File: src/rtl/pace_sequencer.sv
// Demand-pacing timing controller: refractory/alert/pace sequencing with
// shadowed runtime configuration and a synchronized intrinsic-beat input.
module pace_sequencer #(
    parameter int CNT_W      = 16,
    parameter int DEF_LRI    = 1000,
    parameter int DEF_RP     = 250,
    parameter int DEF_PW     = 2,
    parameter int HYST_TICKS = 0
) (
    input  logic             clk,
    input  logic             rst_n,
    input  logic             tick,
    input  logic             enable,
    input  logic             heartbeat_in,
    input  logic             cfg_we,
    input  logic [CNT_W-1:0] cfg_lri,
    input  logic [CNT_W-1:0] cfg_rp,
    input  logic [7:0]       cfg_pw,
    output logic             pace_out,
    output logic             sense_evt,
    output logic             cfg_err,
    output logic [1:0]       state_o,
    output logic [15:0]      pace_cnt
);

    typedef enum logic [1:0] {
        IDLE    = 2'd0,
        REFRACT = 2'd1,
        ALERT   = 2'd2,
        PACE    = 2'd3
    } state_t;

    state_t state, state_nxt;

    logic             sync1, sync2, sync2_d;
    logic             sense_edge;
    logic [CNT_W-1:0] timer, t_inc;
    logic [CNT_W-1:0] sh_lri, sh_rp, ac_lri, ac_rp;
    logic [7:0]       sh_pw, ac_pw;
    logic             last_sensed;
    logic [CNT_W:0]   esc;
    logic             cfg_ok;
    logic             pace_start, sense_acc, timer_clr;

    assign sense_edge = sync2 & ~sync2_d;
    assign state_o    = state;

    // Comparisons use the post-tick timer value so an interval of N ticks
    // expires on the clock that carries the Nth tick.
    assign t_inc = (tick && (timer != {CNT_W{1'b1}})) ? timer + CNT_W'(1) : timer;

    assign esc = {1'b0, ac_lri} + (last_sensed ? (CNT_W+1)'(HYST_TICKS) : '0);

    assign cfg_ok = (cfg_lri != '0) && (cfg_pw != '0) &&
                    (({1'b0, cfg_rp} + (CNT_W+1)'(cfg_pw)) < {1'b0, cfg_lri});

    always_comb begin
        state_nxt  = state;
        pace_start = 1'b0;
        sense_acc  = 1'b0;
        timer_clr  = 1'b0;
        case (state)
            IDLE: begin
                if (enable) begin
                    state_nxt = REFRACT;
                    timer_clr = 1'b1;
                end
            end
            REFRACT: begin
                if (!enable)              state_nxt = IDLE;
                else if (t_inc >= ac_rp)  state_nxt = ALERT;
            end
            ALERT: begin
                if (!enable) begin
                    state_nxt = IDLE;
                end else if (sense_edge) begin
                    sense_acc = 1'b1;
                    timer_clr = 1'b1;
                    state_nxt = REFRACT;
                end else if ({1'b0, t_inc} >= esc) begin
                    pace_start = 1'b1;
                    timer_clr  = 1'b1;
                    state_nxt  = PACE;
                end
            end
            PACE: begin
                // Timer keeps running on exit: refractory counts from pace start.
                if (t_inc >= CNT_W'(ac_pw))
                    state_nxt = enable ? REFRACT : IDLE;
            end
            default: state_nxt = IDLE;
        endcase
    end

    always_ff @(posedge clk or negedge rst_n) begin
        if (!rst_n) begin
            state       <= IDLE;
            sync1       <= 1'b0;
            sync2       <= 1'b0;
            sync2_d     <= 1'b0;
            timer       <= '0;
            sh_lri      <= CNT_W'(DEF_LRI);
            sh_rp       <= CNT_W'(DEF_RP);
            sh_pw       <= 8'(DEF_PW);
            ac_lri      <= CNT_W'(DEF_LRI);
            ac_rp       <= CNT_W'(DEF_RP);
            ac_pw       <= 8'(DEF_PW);
            last_sensed <= 1'b0;
            pace_out    <= 1'b0;
            sense_evt   <= 1'b0;
            cfg_err     <= 1'b0;
            pace_cnt    <= '0;
        end else begin
            state     <= state_nxt;
            sync1     <= heartbeat_in;
            sync2     <= sync1;
            sync2_d   <= sync2;
            timer     <= timer_clr ? '0 : t_inc;
            pace_out  <= (state_nxt == PACE);
            sense_evt <= sense_acc;
            cfg_err   <= cfg_we & ~cfg_ok;
            pace_cnt  <= pace_cnt + 16'(pace_start);

            if (cfg_we && cfg_ok) begin
                sh_lri <= cfg_lri;
                sh_rp  <= cfg_rp;
                sh_pw  <= cfg_pw;
            end

            // Active copy takes the shadow as it stood before this edge, so a
            // write coinciding with an event lands at the following event.
            if ((state == IDLE) || pace_start || sense_acc) begin
                ac_lri <= sh_lri;
                ac_rp  <= sh_rp;
                ac_pw  <= sh_pw;
            end

            if (sense_acc)       last_sensed <= 1'b1;
            else if (pace_start) last_sensed <= 1'b0;
        end
    end

endmodule

File: config.mk
export PLATFORM = ihp-sg13g2
export DESIGN_NAME = pace_sequencer
export DESIGN_NICKNAME = d
export VERILOG_FILES = /design/src/rtl/pace_sequencer.sv
export SDC_FILE = /design/constraint.sdc
export NUM_CORES = 1
export LEC_CHECK = 0
export BUFFER_PORTS_ARGS = -buffer_cell sg13g2_buf_4
export CAP_MARGIN = 30
export CELL_PAD_IN_SITES_DETAIL_PLACEMENT = 2
export CELL_PAD_IN_SITES_GLOBAL_PLACEMENT = 2
export CORE_ASPECT_RATIO = 0.8
export CORE_MARGIN = 20
export CORE_UTILIZATION = 41
export CTS_BUF_LIST = sg13g2_buf_2
export CTS_CLUSTER_SIZE = 7
export DETAILED_ROUTE_END_ITERATION = 16
export PLACE_DENSITY = 0.93
export SLEW_MARGIN = 30
export SYNTH_ARGS = -nofsm -noshare
export SYNTH_HDL_FRONTEND = slang
export SYNTH_SLANG_ARGS = --single-unit
File: constraint.sdc
create_clock -name clk -period 3.2 [get_ports clk]
set_clock_uncertainty 0.05 [all_clocks]
set_input_delay 0.64 -clock clk [delete_from_list [all_inputs] [get_ports clk]]
set_output_delay 0.64 -clock clk [all_outputs]
set_load 0.02 [all_outputs]
File: ihp-sg13g2_excerpts/config.mk
# From ihp-sg13g2/config.mk (excerpt)
# The design's config.mk overrides what is set with ?=.
export DONT_USE_CELLS += \
sg13g2_lgcp_1 \
sg13g2_sighold \
sg13g2_slgcp_1 \
sg13g2_dfrbp_2
export IO_PLACER_V ?= Metal2
export IO_PLACER_H ?= Metal3
export MIN_ROUTING_LAYER    ?= Metal2
export MAX_ROUTING_LAYER    ?= Metal5
File: ihp-sg13g2_excerpts/tech.lef
# From ihp-sg13g2/lef/sg13g2_tech.lef (excerpt)
LAYER Metal2
  TYPE ROUTING ;
  DIRECTION VERTICAL ;
  PITCH 0.48 ;
  WIDTH 0.20 ;
END Metal2
LAYER Metal3
  TYPE ROUTING ;
  DIRECTION HORIZONTAL ;
  PITCH 0.42 ;
  WIDTH 0.20 ;
END Metal3
LAYER Metal4
  TYPE ROUTING ;
  DIRECTION VERTICAL ;
  PITCH 0.48 ;
  WIDTH 0.20 ;
END Metal4
LAYER Metal5
  TYPE ROUTING ;
  DIRECTION HORIZONTAL ;
  PITCH 0.42 ;
  WIDTH 0.20 ;
END Metal5
# From ihp-sg13g2/lef/sg13g2_stdcell.lef (excerpt)
SITE CoreSite
  CLASS CORE ;
  SIZE 0.48 BY 3.78 ;
END CoreSite
File: ihp-sg13g2_excerpts/setRC.tcl
# From ihp-sg13g2/setRC.tcl (excerpt)
# kohm/um and pF/um, for estimates until the routed wires are extracted.
set_layer_rc -layer Metal2 -resistance 2.53519E-03 -capacitance 1.69121E-04
set_layer_rc -layer Metal3 -resistance 1.54329E-03 -capacitance 1.82832E-04
set_layer_rc -layer Metal4 -resistance 6.31424E-04 -capacitance 1.66454E-04
set_layer_rc -layer Metal5 -resistance 6.84051E-04 -capacitance 8.57431E-05
set_wire_rc -signal -resistance 2.07259E-03 -capacitance 1.73072E-04
set_wire_rc -clock -resistance 2.48603E-03 -capacitance 1.44812E-04
File: ihp-sg13g2_excerpts/cells.lib
/* An excerpt, not the whole library; the values are those that the flow read. It holds, for a
   selection of cell families, the type with the most total area after synthesis. It also covers
   part of the worst setup path after synthesis. Some of that path's arcs have their delay table, in
   full. Everything else is left out. */
/* ihp-sg13g2/lib/sg13g2_stdcell_typ_1p20V_25C.lib */
library (sg13g2_stdcell_typ_1p20V_25C) {
  delay_model : table_lookup;
  capacitive_load_unit (1,pf);
  leakage_power_unit : "1pW";
  time_unit : "1ns";
  voltage_unit : "1V";
  input_threshold_pct_fall : 50;
  input_threshold_pct_rise : 50;
  nom_temperature : 25;
  nom_voltage : 1.2;
  output_threshold_pct_fall : 50;
  output_threshold_pct_rise : 50;
  slew_lower_threshold_pct_fall : 20;
  slew_lower_threshold_pct_rise : 20;
  slew_upper_threshold_pct_fall : 80;
  slew_upper_threshold_pct_rise : 80;
  operating_conditions (sg13g2_stdcell_typ_1p20V_25C) {
    process : 1;
    temperature : 25;
    voltage : 1.2;
  }
  lu_table_template (TIMING_DELAY_7x7ds1) {
    variable_1 : input_net_transition;
    variable_2 : total_output_net_capacitance;
  }
  cell (sg13g2_and2_1) {
    area : 9.072;
    cell_leakage_power : 137.61;
    pin (X) {
      direction : "output";
      function : "(A*B)";
    }
    pin (A) {
      direction : "input";
      capacitance : 0.00254256;
      rise_capacitance : 0.00254437;
      fall_capacitance : 0.00254074;
    }
    pin (B) {
      direction : "input";
      capacitance : 0.00253612;
      rise_capacitance : 0.0025895;
      fall_capacitance : 0.00248274;
    }
  }
  cell (sg13g2_buf_8) {
    area : 23.5872;
    pin (X) {
      direction : "output";
      function : "A";
      timing () {
        related_pin : "A";
        timing_sense : positive_unate;
        timing_type : combinational;
        cell_rise (TIMING_DELAY_7x7ds1) {
          index_1 ("0.0186, 0.0966, 0.174, 0.3294, 0.6408, 1.263, 2.5074");
          index_2 ("0.001, 0.1872, 0.312, 0.5184, 0.864, 1.44, 2.4");
          values ( \
            "0.0558704, 0.128711, 0.172578, 0.244419, 0.365035, 0.565099, 0.898737", \
            "0.0936785, 0.167695, 0.211413, 0.283443, 0.403843, 0.604508, 0.938082", \
            "0.118276, 0.194256, 0.23788, 0.309986, 0.430223, 0.630608, 0.964049", \
            "0.153844, 0.234287, 0.277558, 0.348997, 0.468887, 0.668695, 1.00243", \
            "0.202884, 0.292883, 0.335451, 0.406911, 0.526009, 0.725633, 1.05896", \
            "0.269509, 0.377137, 0.419155, 0.489546, 0.608051, 0.806617, 1.13888", \
            "0.359444, 0.487487, 0.536873, 0.606497, 0.725066, 0.923544, 1.25452" \
          );
        }
      }
    }
    pin (A) {
      direction : "input";
      capacitance : 0.00856578;
      rise_capacitance : 0.00870885;
      fall_capacitance : 0.00842272;
    }
  }
  cell (sg13g2_dfrbpq_1) {
    area : 48.9888;
    cell_leakage_power : 510.516;
    pin (Q) {
      direction : "output";
      function : "IQ";
    }
    pin (CLK) {
      direction : "input";
      capacitance : 0.00276968;
      rise_capacitance : 0.00296935;
      fall_capacitance : 0.00253673;
    }
    pin (D) {
      direction : "input";
      capacitance : 0.00141962;
      rise_capacitance : 0.00140953;
      fall_capacitance : 0.00142972;
    }
    pin (RESET_B) {
      direction : "input";
      capacitance : 0.00508666;
      rise_capacitance : 0.00509659;
      fall_capacitance : 0.00507838;
    }
    ff (IQ,IQN) {
      clear : "RESET_B'";
      clocked_on : "CLK";
      next_state : "D";
    }
  }
  cell (sg13g2_nand4_1) {
    area : 10.8864;
    cell_leakage_power : 91.5718;
    pin (Y) {
      direction : "output";
      function : "!(A*B*C*D)";
    }
    pin (A) {
      direction : "input";
      capacitance : 0.00287103;
      rise_capacitance : 0.00290247;
      fall_capacitance : 0.00283958;
    }
    pin (B) {
      direction : "input";
      capacitance : 0.00301034;
      rise_capacitance : 0.00310698;
      fall_capacitance : 0.00291369;
    }
    pin (C) {
      direction : "input";
      capacitance : 0.00302907;
      rise_capacitance : 0.00313842;
      fall_capacitance : 0.00291972;
    }
    pin (D) {
      direction : "input";
      capacitance : 0.00299934;
      rise_capacitance : 0.00312127;
      fall_capacitance : 0.00287742;
    }
  }
  cell (sg13g2_nor4_2) {
    area : 21.7728;
    pin (Y) {
      direction : "output";
      function : "!(A+B+C+D)";
      timing () {
        related_pin : "C";
        timing_sense : negative_unate;
        timing_type : combinational;
        cell_rise (TIMING_DELAY_7x7ds1) {
          index_1 ("0.0186, 0.0966, 0.174, 0.3294, 0.6408, 1.263, 2.5074");
          index_2 ("0.001, 0.0468, 0.078, 0.1296, 0.216, 0.36, 0.6");
          values ( \
            "0.0914896, 0.366506, 0.550948, 0.855455, 1.36546, 2.2153, 3.6316", \
            "0.115165, 0.392629, 0.577629, 0.883228, 1.39341, 2.24354, 3.6603", \
            "0.13108, 0.416917, 0.602156, 0.908036, 1.41844, 2.26848, 3.6865", \
            "0.153907, 0.466131, 0.653109, 0.959166, 1.47017, 2.32141, 3.73868", \
            "0.184139, 0.555214, 0.753106, 1.06475, 1.57717, 2.42881, 3.84633", \
            "0.230443, 0.693614, 0.92144, 1.25852, 1.78741, 2.64101, 4.05772", \
            "0.308915, 0.898428, 1.17894, 1.57503, 2.16212, 3.05847, 4.48963" \
          );
        }
      }
    }
    pin (A) {
      direction : "input";
      capacitance : 0.00575888;
      rise_capacitance : 0.00569235;
      fall_capacitance : 0.0058254;
    }
    pin (B) {
      direction : "input";
      capacitance : 0.00571716;
      rise_capacitance : 0.00569981;
      fall_capacitance : 0.0057345;
    }
    pin (C) {
      direction : "input";
      capacitance : 0.00567206;
      rise_capacitance : 0.00570015;
      fall_capacitance : 0.00564397;
    }
    pin (D) {
      direction : "input";
      capacitance : 0.00553397;
      rise_capacitance : 0.00571868;
      fall_capacitance : 0.00534926;
    }
  }
  cell (sg13g2_o21ai_1) {
    area : 9.072;
    cell_leakage_power : 126.64;
    pin (Y) {
      direction : "output";
      function : "!((A1+A2)*B1)";
    }
    pin (A1) {
      direction : "input";
      capacitance : 0.00337155;
      rise_capacitance : 0.00346418;
      fall_capacitance : 0.00327892;
    }
    pin (A2) {
      direction : "input";
      capacitance : 0.0033406;
      rise_capacitance : 0.00352754;
      fall_capacitance : 0.00315366;
    }
    pin (B1) {
      direction : "input";
      capacitance : 0.00320963;
      rise_capacitance : 0.00329962;
      fall_capacitance : 0.00311964;
    }
  }
  cell (sg13g2_or3_1) {
    area : 12.7008;
    pin (X) {
      direction : "output";
      function : "(A+B+C)";
      timing () {
        related_pin : "C";
        timing_sense : positive_unate;
        timing_type : combinational;
        cell_fall (TIMING_DELAY_7x7ds1) {
          index_1 ("0.0186, 0.0966, 0.174, 0.3294, 0.6408, 1.263, 2.5074");
          index_2 ("0.001, 0.0234, 0.039, 0.0648, 0.108, 0.18, 0.3");
          values ( \
            "0.11264, 0.18736, 0.225768, 0.284654, 0.381402, 0.541525, 0.807811", \
            "0.141305, 0.216676, 0.254781, 0.314059, 0.410709, 0.570823, 0.837259", \
            "0.164365, 0.241043, 0.27962, 0.339115, 0.436031, 0.596188, 0.862563", \
            "0.199386, 0.278259, 0.316905, 0.37684, 0.474305, 0.634851, 0.901166", \
            "0.247848, 0.333104, 0.372336, 0.432446, 0.529649, 0.690653, 0.957826", \
            "0.310212, 0.407046, 0.448191, 0.509213, 0.606431, 0.766258, 1.0334", \
            "0.393843, 0.510343, 0.555991, 0.619816, 0.718433, 0.879112, 1.14576" \
          );
        }
      }
    }
    pin (A) {
      direction : "input";
      capacitance : 0.00259423;
      rise_capacitance : 0.00260481;
      fall_capacitance : 0.00258366;
    }
    pin (B) {
      direction : "input";
      capacitance : 0.00252763;
      rise_capacitance : 0.00256438;
      fall_capacitance : 0.00249088;
    }
    pin (C) {
      direction : "input";
      capacitance : 0.00240308;
      rise_capacitance : 0.00249939;
      fall_capacitance : 0.00230678;
    }
  }
}
; Word level (Yosys, flattened, before mapping)
; Cells that the tools add are included.
[word_totals]
regBits = 120
input_bits = 46
elab_cells = 62
[classes]
addsub = 3
n_lt_le_gt_ge = 4
n_eq_ne = 5
n_mux = 22
bitwise_logic = 4
reduce_logical = 9
[ops]
columns = cell, count
row1 = $ge 16x16->1, 2
row2 = $mux 16, 2
row3 = $add 16x8->17, 1
row4 = $lt 17x16->1, 1
row5 = $add 16x1->16, 1
row6 = $add 16x1->16 const B, 1
row7 = $ge 16x8->1, 1
row8 = $ne 16x16->1 const B, 1
row9 = $reduce_bool 16->1, 1
row10 = $mux 2, 7
row11 = $mux 1, 11
row12 = $pmux 2 s4, 1
row13 = $reduce_bool 8->1, 1
row14 = $eq 2x2->1 const B, 3
row15 = $logic_and 1x1->1, 4
row16 = $and 1x1->1, 2
row17 = $eq 2x1->1 const B, 1
row18 = $logic_not 2->1, 1
row19 = $logic_or 1x1->1, 2
row20 = $not 1->1, 2
row21 = $pmux 1 s2, 1

; Longest topological paths before layout
[depth]
depth_word = 10
depth_mapped = 17

; Worst setup path before layout
; No wires, ideal clock.
[synth_timing]
path_kind = input to register
startpoint = in tick
endpoint = reg ac_lri[14]
setup_time_ns = 0.122
t_arrival_ns = 2.474
t_required_ns = 3.028
path_slack_ns = 0.554
cell_stages = 14
n_path_buf = 4
cell_sequence = buf_2 > nand3_1 > nor4_2 > buf_8 > and4_1 > buf_2 > xnor2_1 > or3_1 > o21ai_1 > a21o_1 > a221oi_1 > nor3_2 > buf_8 > mux2_1
[synth_between]
elab_chain_cells = 9
[synth_lines]
columns = item, line_no
row1 = from (decl), 12  ; input logic tick,
row2 = $logic_and 1x1->1, 50  ; assign t_inc = (tick && (timer != {CNT_W{1'b1}})) ? timer + CNT_W'(1) : timer;
row3 = $mux 16, 50
row4 = $ge 16x16->1, 80  ; end else if ({1'b0, t_inc} >= esc) begin
row5 = $mux 1, 80
row6 = $mux 1, 76  ; end else if (sense_edge) begin
row7 = $mux 1, 74  ; if (!enable) begin
row8 = $mux 1, 62  ; case (state)
row9 = $logic_or 1x1->1 (2 in series), 132  ; if ((state == IDLE) || pace_start || sense_acc) begin
row10 = to (signal assigned), 105  ; ac_lri <= CNT_W'(DEF_LRI);
row11 = to (signal assigned), 133  ; ac_lri <= sh_lri;
row12 = to (decl), 38  ; logic [CNT_W-1:0] sh_lri, sh_rp, ac_lri, ac_rp;
; No other way between the ends.
; A chain may end at the register's enable or synchronous reset.

; Final worst setup path
[layout_timing]
startpoint = reg timer[12]
endpoint = reg ac_rp[15]
[layout_between]
elab_chain_cells = 10
word_cells_on_any_way = 11
classes_between = add/sub: 1 / order compare: 1 / eq/ne: 1 / mux: 5 / reduce/logical: 3
[layout_lines]
columns = item, line_no
row1 = from (decl), 37  ; logic [CNT_W-1:0] timer, t_inc;
row2 = from (signal assigned), 118  ; timer <= timer_clr ? '0 : t_inc;
row3 = "parallel branches: the longest is 2 deep, another holds $add 16x1->16", --
row4 = $mux 16 (*), 50
row5 = $ge 16x16->1 (*), 80
row6 = $mux 1 (*), 80
row7 = $mux 1 (*), 76
row8 = $mux 1 (*), 74
row9 = $mux 1 (*), 62
row10 = $logic_or 1x1->1 (*) (2 in series), 132
row11 = to (signal assigned), 106  ; ac_rp <= CNT_W'(DEF_RP);
row12 = to (signal assigned), 134  ; ac_rp <= sh_rp;
row13 = to (decl), 38
; Every way passes the cells marked *.

; Cells and area after synthesis, for the excerpt's cell types
[synth_cells_by_type]
columns = cell_type, count, total_area_um2
row1 = dfrbpq_1, 120, 5878.7
row2 = o21ai_1, 126, 1143.1
row3 = nand4_1, 90, 979.8
row4 = and2_1, 96, 870.9
row5 = buf_8, 9, 212.3
row6 = or3_1, 3, 38.1
row7 = nor4_2, 1, 21.8
row8 = types not in the excerpt (27), 626, 6228.2
row9 = all cells, 1071, 15372.8

; Worst setup path after synthesis, arc by arc
; No wires, ideal clock.
[synth_launch]
path_kind = input to register
input_arrival_ns = 0.6400
[synth_path_arcs]
columns = cell_type, arc, edges, input_transition_ns, fanout, load_cap_pF, cell_delay_ns, t_out_ns
row1 = buf_2, A->X, rise->rise, 0.0000, 9, 0.0268, 0.0864, 0.7264
row2 = nand3_1, C->Y, rise->fall, 0.0646, 4, 0.0136, 0.1500, 0.8764
row3 = nor4_2, C->Y, fall->rise, 0.1372, 1, 0.0087, 0.1710, 1.0474
row4 = buf_8, A->X, rise->rise, 0.1471, 10, 0.0294, 0.1212, 1.1686
row5 = and4_1, D->X, rise->rise, 0.0339, 1, 0.0027, 0.1513, 1.3199
row6 = buf_2, A->X, rise->rise, 0.0378, 4, 0.0148, 0.0865, 1.4064
row7 = xnor2_1, B->Y, rise->fall, 0.0425, 6, 0.0163, 0.1169, 1.5233
row8 = or3_1, C->X, fall->fall, 0.1170, 1, 0.0031, 0.1545, 1.6778
row9 = o21ai_1, B1->Y, fall->rise, 0.0358, 1, 0.0027, 0.0377, 1.7155
row10 = a21o_1, B1->X, rise->rise, 0.0663, 2, 0.0056, 0.0876, 1.8032
row11 = a221oi_1, A2->Y, rise->fall, 0.0396, 2, 0.0112, 0.1100, 1.9132
row12 = nor3_2, B->Y, fall->rise, 0.1209, 4, 0.0348, 0.2511, 2.1643
row13 = buf_8, A->X, rise->rise, 0.2528, 10, 0.0510, 0.1573, 2.3216
row14 = mux2_1, S->X, rise->fall, 0.0481, 1, 0.0014, 0.1525, 2.4741
[synth_path_end]
t_arrival_ns = 2.4741
t_required_ns = 3.0280
path_slack_ns = 0.5539

==> results.sh <==
export IMPL_leakage_nw=1300
export IMPL_finalSetupViolCount=0
export IMPL_dp_hpwl_um=32100
export IMPL_clock_root_buffer="buf_2"
export IMPL_grt_pass1_vias=9363
export IMPL_failed_checks="fanout limit"
export IMPL_grt_setup_unrepaired="false"
export IMPL_timing_worst_slew_pin_value_ns=0.798
export IMPL_post_synth_top_area_fraction=0.382
export IMPL_drt_initial_drc_count=571
export IMPL_ys_dominant_reg_cell="dfrbpq_1"
export IMPL_grt_overflow=0
export IMPL_finish_utilization=0.458
export IMPL_hold_path_depth=0
export IMPL_yosys_warnings=1
export IMPL_number_of_max_fanout_violations_in_the_final_report=1
export IMPL_timing_final_crit_period_ns=2.98
export IMPL_timing_critical_path_arrival_ns=3.23
export IMPL_design_portCount=67
export IMPL_worstSetupEndpointType="flop"
export IMPL_synthCells=1071
export IMPL_num_rows=45
export IMPL_post_synth_mux_area_share=0.0496
export IMPL_final_wirelength_um=46300
export IMPL_critical_path_max_fanout=8
export IMPL_cts_inserted_buffers=49
export IMPL_pin_count_of_the_biggest_net_entering_global_routing=17
export IMPL_design_power_total_w=0.00440
export IMPL_cts_max_level=5
export IMPL_antennaDiodeCount=0
export IMPL_drv_cap=0
export IMPL_core_sq_um=36700
export IMPL_path_clk_slew_ns=0.06
export IMPL_tritoncts="built"
export IMPL_yosys_area_share_simple=0.292
export IMPL_timing_final_max_slew_violations=0
export IMPL_final_layout_size_suffix_gt1_frac=0.110
export IMPL_floorplan_initialDensity=0.418
export IMPL_synthMostInstantiatedCell="o21ai_1"
export IMPL_final_hold_violation_count=0
export IMPL_dp_area_sq_um=16300
export IMPL_setup_tns_ns=0
export IMPL_startpoint_type="flop"
export IMPL_io_buffer_count=66
export IMPL_post_route_period_util=0.930
export IMPL_detail_route_drc_violations=0
export IMPL_vias=8971
export IMPL_floorplan_tapcells=0
export IMPL_synth_cell_types=34
export IMPL_synth_compound_area_frac=0.163
export IMPL_cts_num_sinks=120
export IMPL_yosys_area_share_xor_xnor=0.0340
export IMPL_syn_mean_instance_area_sq_um=14.4
export IMPL_hold_worst_slack_ns=0.165
export IMPL_max_slew_margin_rel=0.682
export IMPL_vdd_ir_drop_max_mv=8.44
export IMPL_synth_area_leaders="dfrbpq_1 (38%), o21ai_1 (7.4%), nand4_1 (6.4%)"
export IMPL_wl_per_cell_um=38.0
export IMPL_ant_nets=0
export IMPL_hold_path_class="reg -> reg"
export IMPL_gpl_final_weighted_congestion=0.479
export IMPL_count_of_hold_fix_buffers_inserted_at_cts=0
export IMPL_drtPass1Iterations=5
export IMPL_die_x_um=256
export IMPL_status="complete, but fails checks"
export IMPL_post_drt_via_cell_ratio=7.35
export IMPL_finalInstanceArea_sq_um=16800
export IMPL_grt_antenna_before_repair=0
export IMPL_worst_r2r_cell_count=14
export IMPL_seq_area_frac_synth=0.382
export IMPL_synth_top_area_cell="dfrbpq_1"
export IMPL_timing_worst_setup_path_type="reg -> reg"
export IMPL_grtUsageTotal=0.111
export IMPL_main_combinational_cell_family_by_area_after_synthesis="simple AND/OR/NAND/NOR gates"
export IMPL_finish_net_count=1260
export IMPL_design_die_area_sq_um=54700
export IMPL_grt_pass1_wl_um=70700
export IMPL_syn_nets=1117
export IMPL_maxClockFrequency_mhz=336
export IMPL_clock_tree_buffer_depth=3
export IMPL_postSynthRegisterBits=120
export IMPL_worstSkewPairLatency_ns=0.45
export IMPL_height_of_the_chip_um=213
export IMPL_timing_critical_path_required_ns=3.46
export IMPL_synth_top_cells_by_count="o21ai_1 (126), dfrbpq_1 (120), and2_1 (96)"
export IMPL_power_density_nw_per_um2=262
export IMPL_area_growth_syn_to_layout_pct=9.37
export IMPL_synthesis_area_sq_um=15400
placed cells by master, fill, tap and decap left out, drive strengths merged:
master	instances
a21o	21
a21oi	47
a221oi	34
a22oi	16
and2	96
and3	11
and4	5
buf	244
dfrbpq	120
inv	45
mux2	42
nand2	78
nand2b	20
nand3	43
nand3b	8
nand4	90
nor2	75
nor2b	16
nor3	16
nor4	11
o21ai	126
or2	15
or3	3
or4	2
xnor2	27
xor2	9
what timing repair did:
action,4_1_cts,5_1_grt
gates resized for setup,0,0
endpoints found under the setup margin,0,24
setup buffers,0,2
registers in the layout, summed over array words and instances, names as in the netlist:
name / count
sync2_d: 1
sync1: 1
pace_out: 1
cfg_err: 1
sense_evt: 1
timer: 16
sync2: 1
ac_pw: 8
pace_cnt: 16
state_o: 2
ac_rp: 16
sh_pw: 8
sh_lri: 16
ac_lri: 16
sh_rp: 16
where the power goes:
group | internal [W] | switching, W
clock | 0.000309 | 0.000457
combinational | 0.000400 | 0.000517
sequential | 0.00245 | 0.000269
per-layer routing:
layer / track usage / routed length (um)
Metal2: 0.286 / 25000
Metal3: 0.166 / 19300
Metal4: 0.00546 / 2070
Metal5: 0 / 0
critical path, stage by stage, from the launching register on:
cell	delay, ns
dfrbpq_1	0.24
and3_1	0.22
and4_1	0.33
a21oi_1	0.17
a221oi_1	0.30
o21ai_1	0.13
a22oi_1	0.12
o21ai_1	0.10
a21oi_1	0.14
a21o_1	0.16
a221oi_1	0.13
nor3_2	0.17
buf_8	0.13
buf_1	0.21
mux2_1	0.23
final timing paths:
check	start	slack (ns)	endpoint
max	timer[12]	0.22	ac_rp[15]
min	sync1	0.16	sync2
max reg2reg	timer[12]	0.22	ac_rp[15]
min reg2reg	sync1	0.16	sync2
max in group asynchronous	rst_n	1.84	sh_pw[7]
min in group asynchronous	rst_n	0.37	timer[14]
layout make-up:
| class | count | area, sq um |
|---|---|---|
| multi-input cells | 811 | 8290 |
| fillers | 2475 | 19900 |
| clock buffers | 49 | 445 |
| flip-flops and latches | 120 | 5880 |
| inverters | 37 | 201 |
| clock inverters | 8 | 43.5 |
| repair buffers | 195 | 1960 |
stage by stage:
stage | worst slack [ns] | instances
5_1_grt | 0.0378 | 1220
4_1_cts | 0.115 | 1218
3_5_place_dp | -0.0366 | 1161
3_3_place_gp | 0.0959 | 1161
6_report | 0.223 | 1220
2_1_floorplan | 0.554 | 1071
logic make-up (layout without fill, tap and decap cells):
group           Yosys count  count (layout)
simple gates            489             489
compound gates          244             244
buf+inv                 140             289
flops                   120             120
mux                      42              42
xor+xnor                 36              36
No activity file was read; power rests on OpenSTA's default activity.
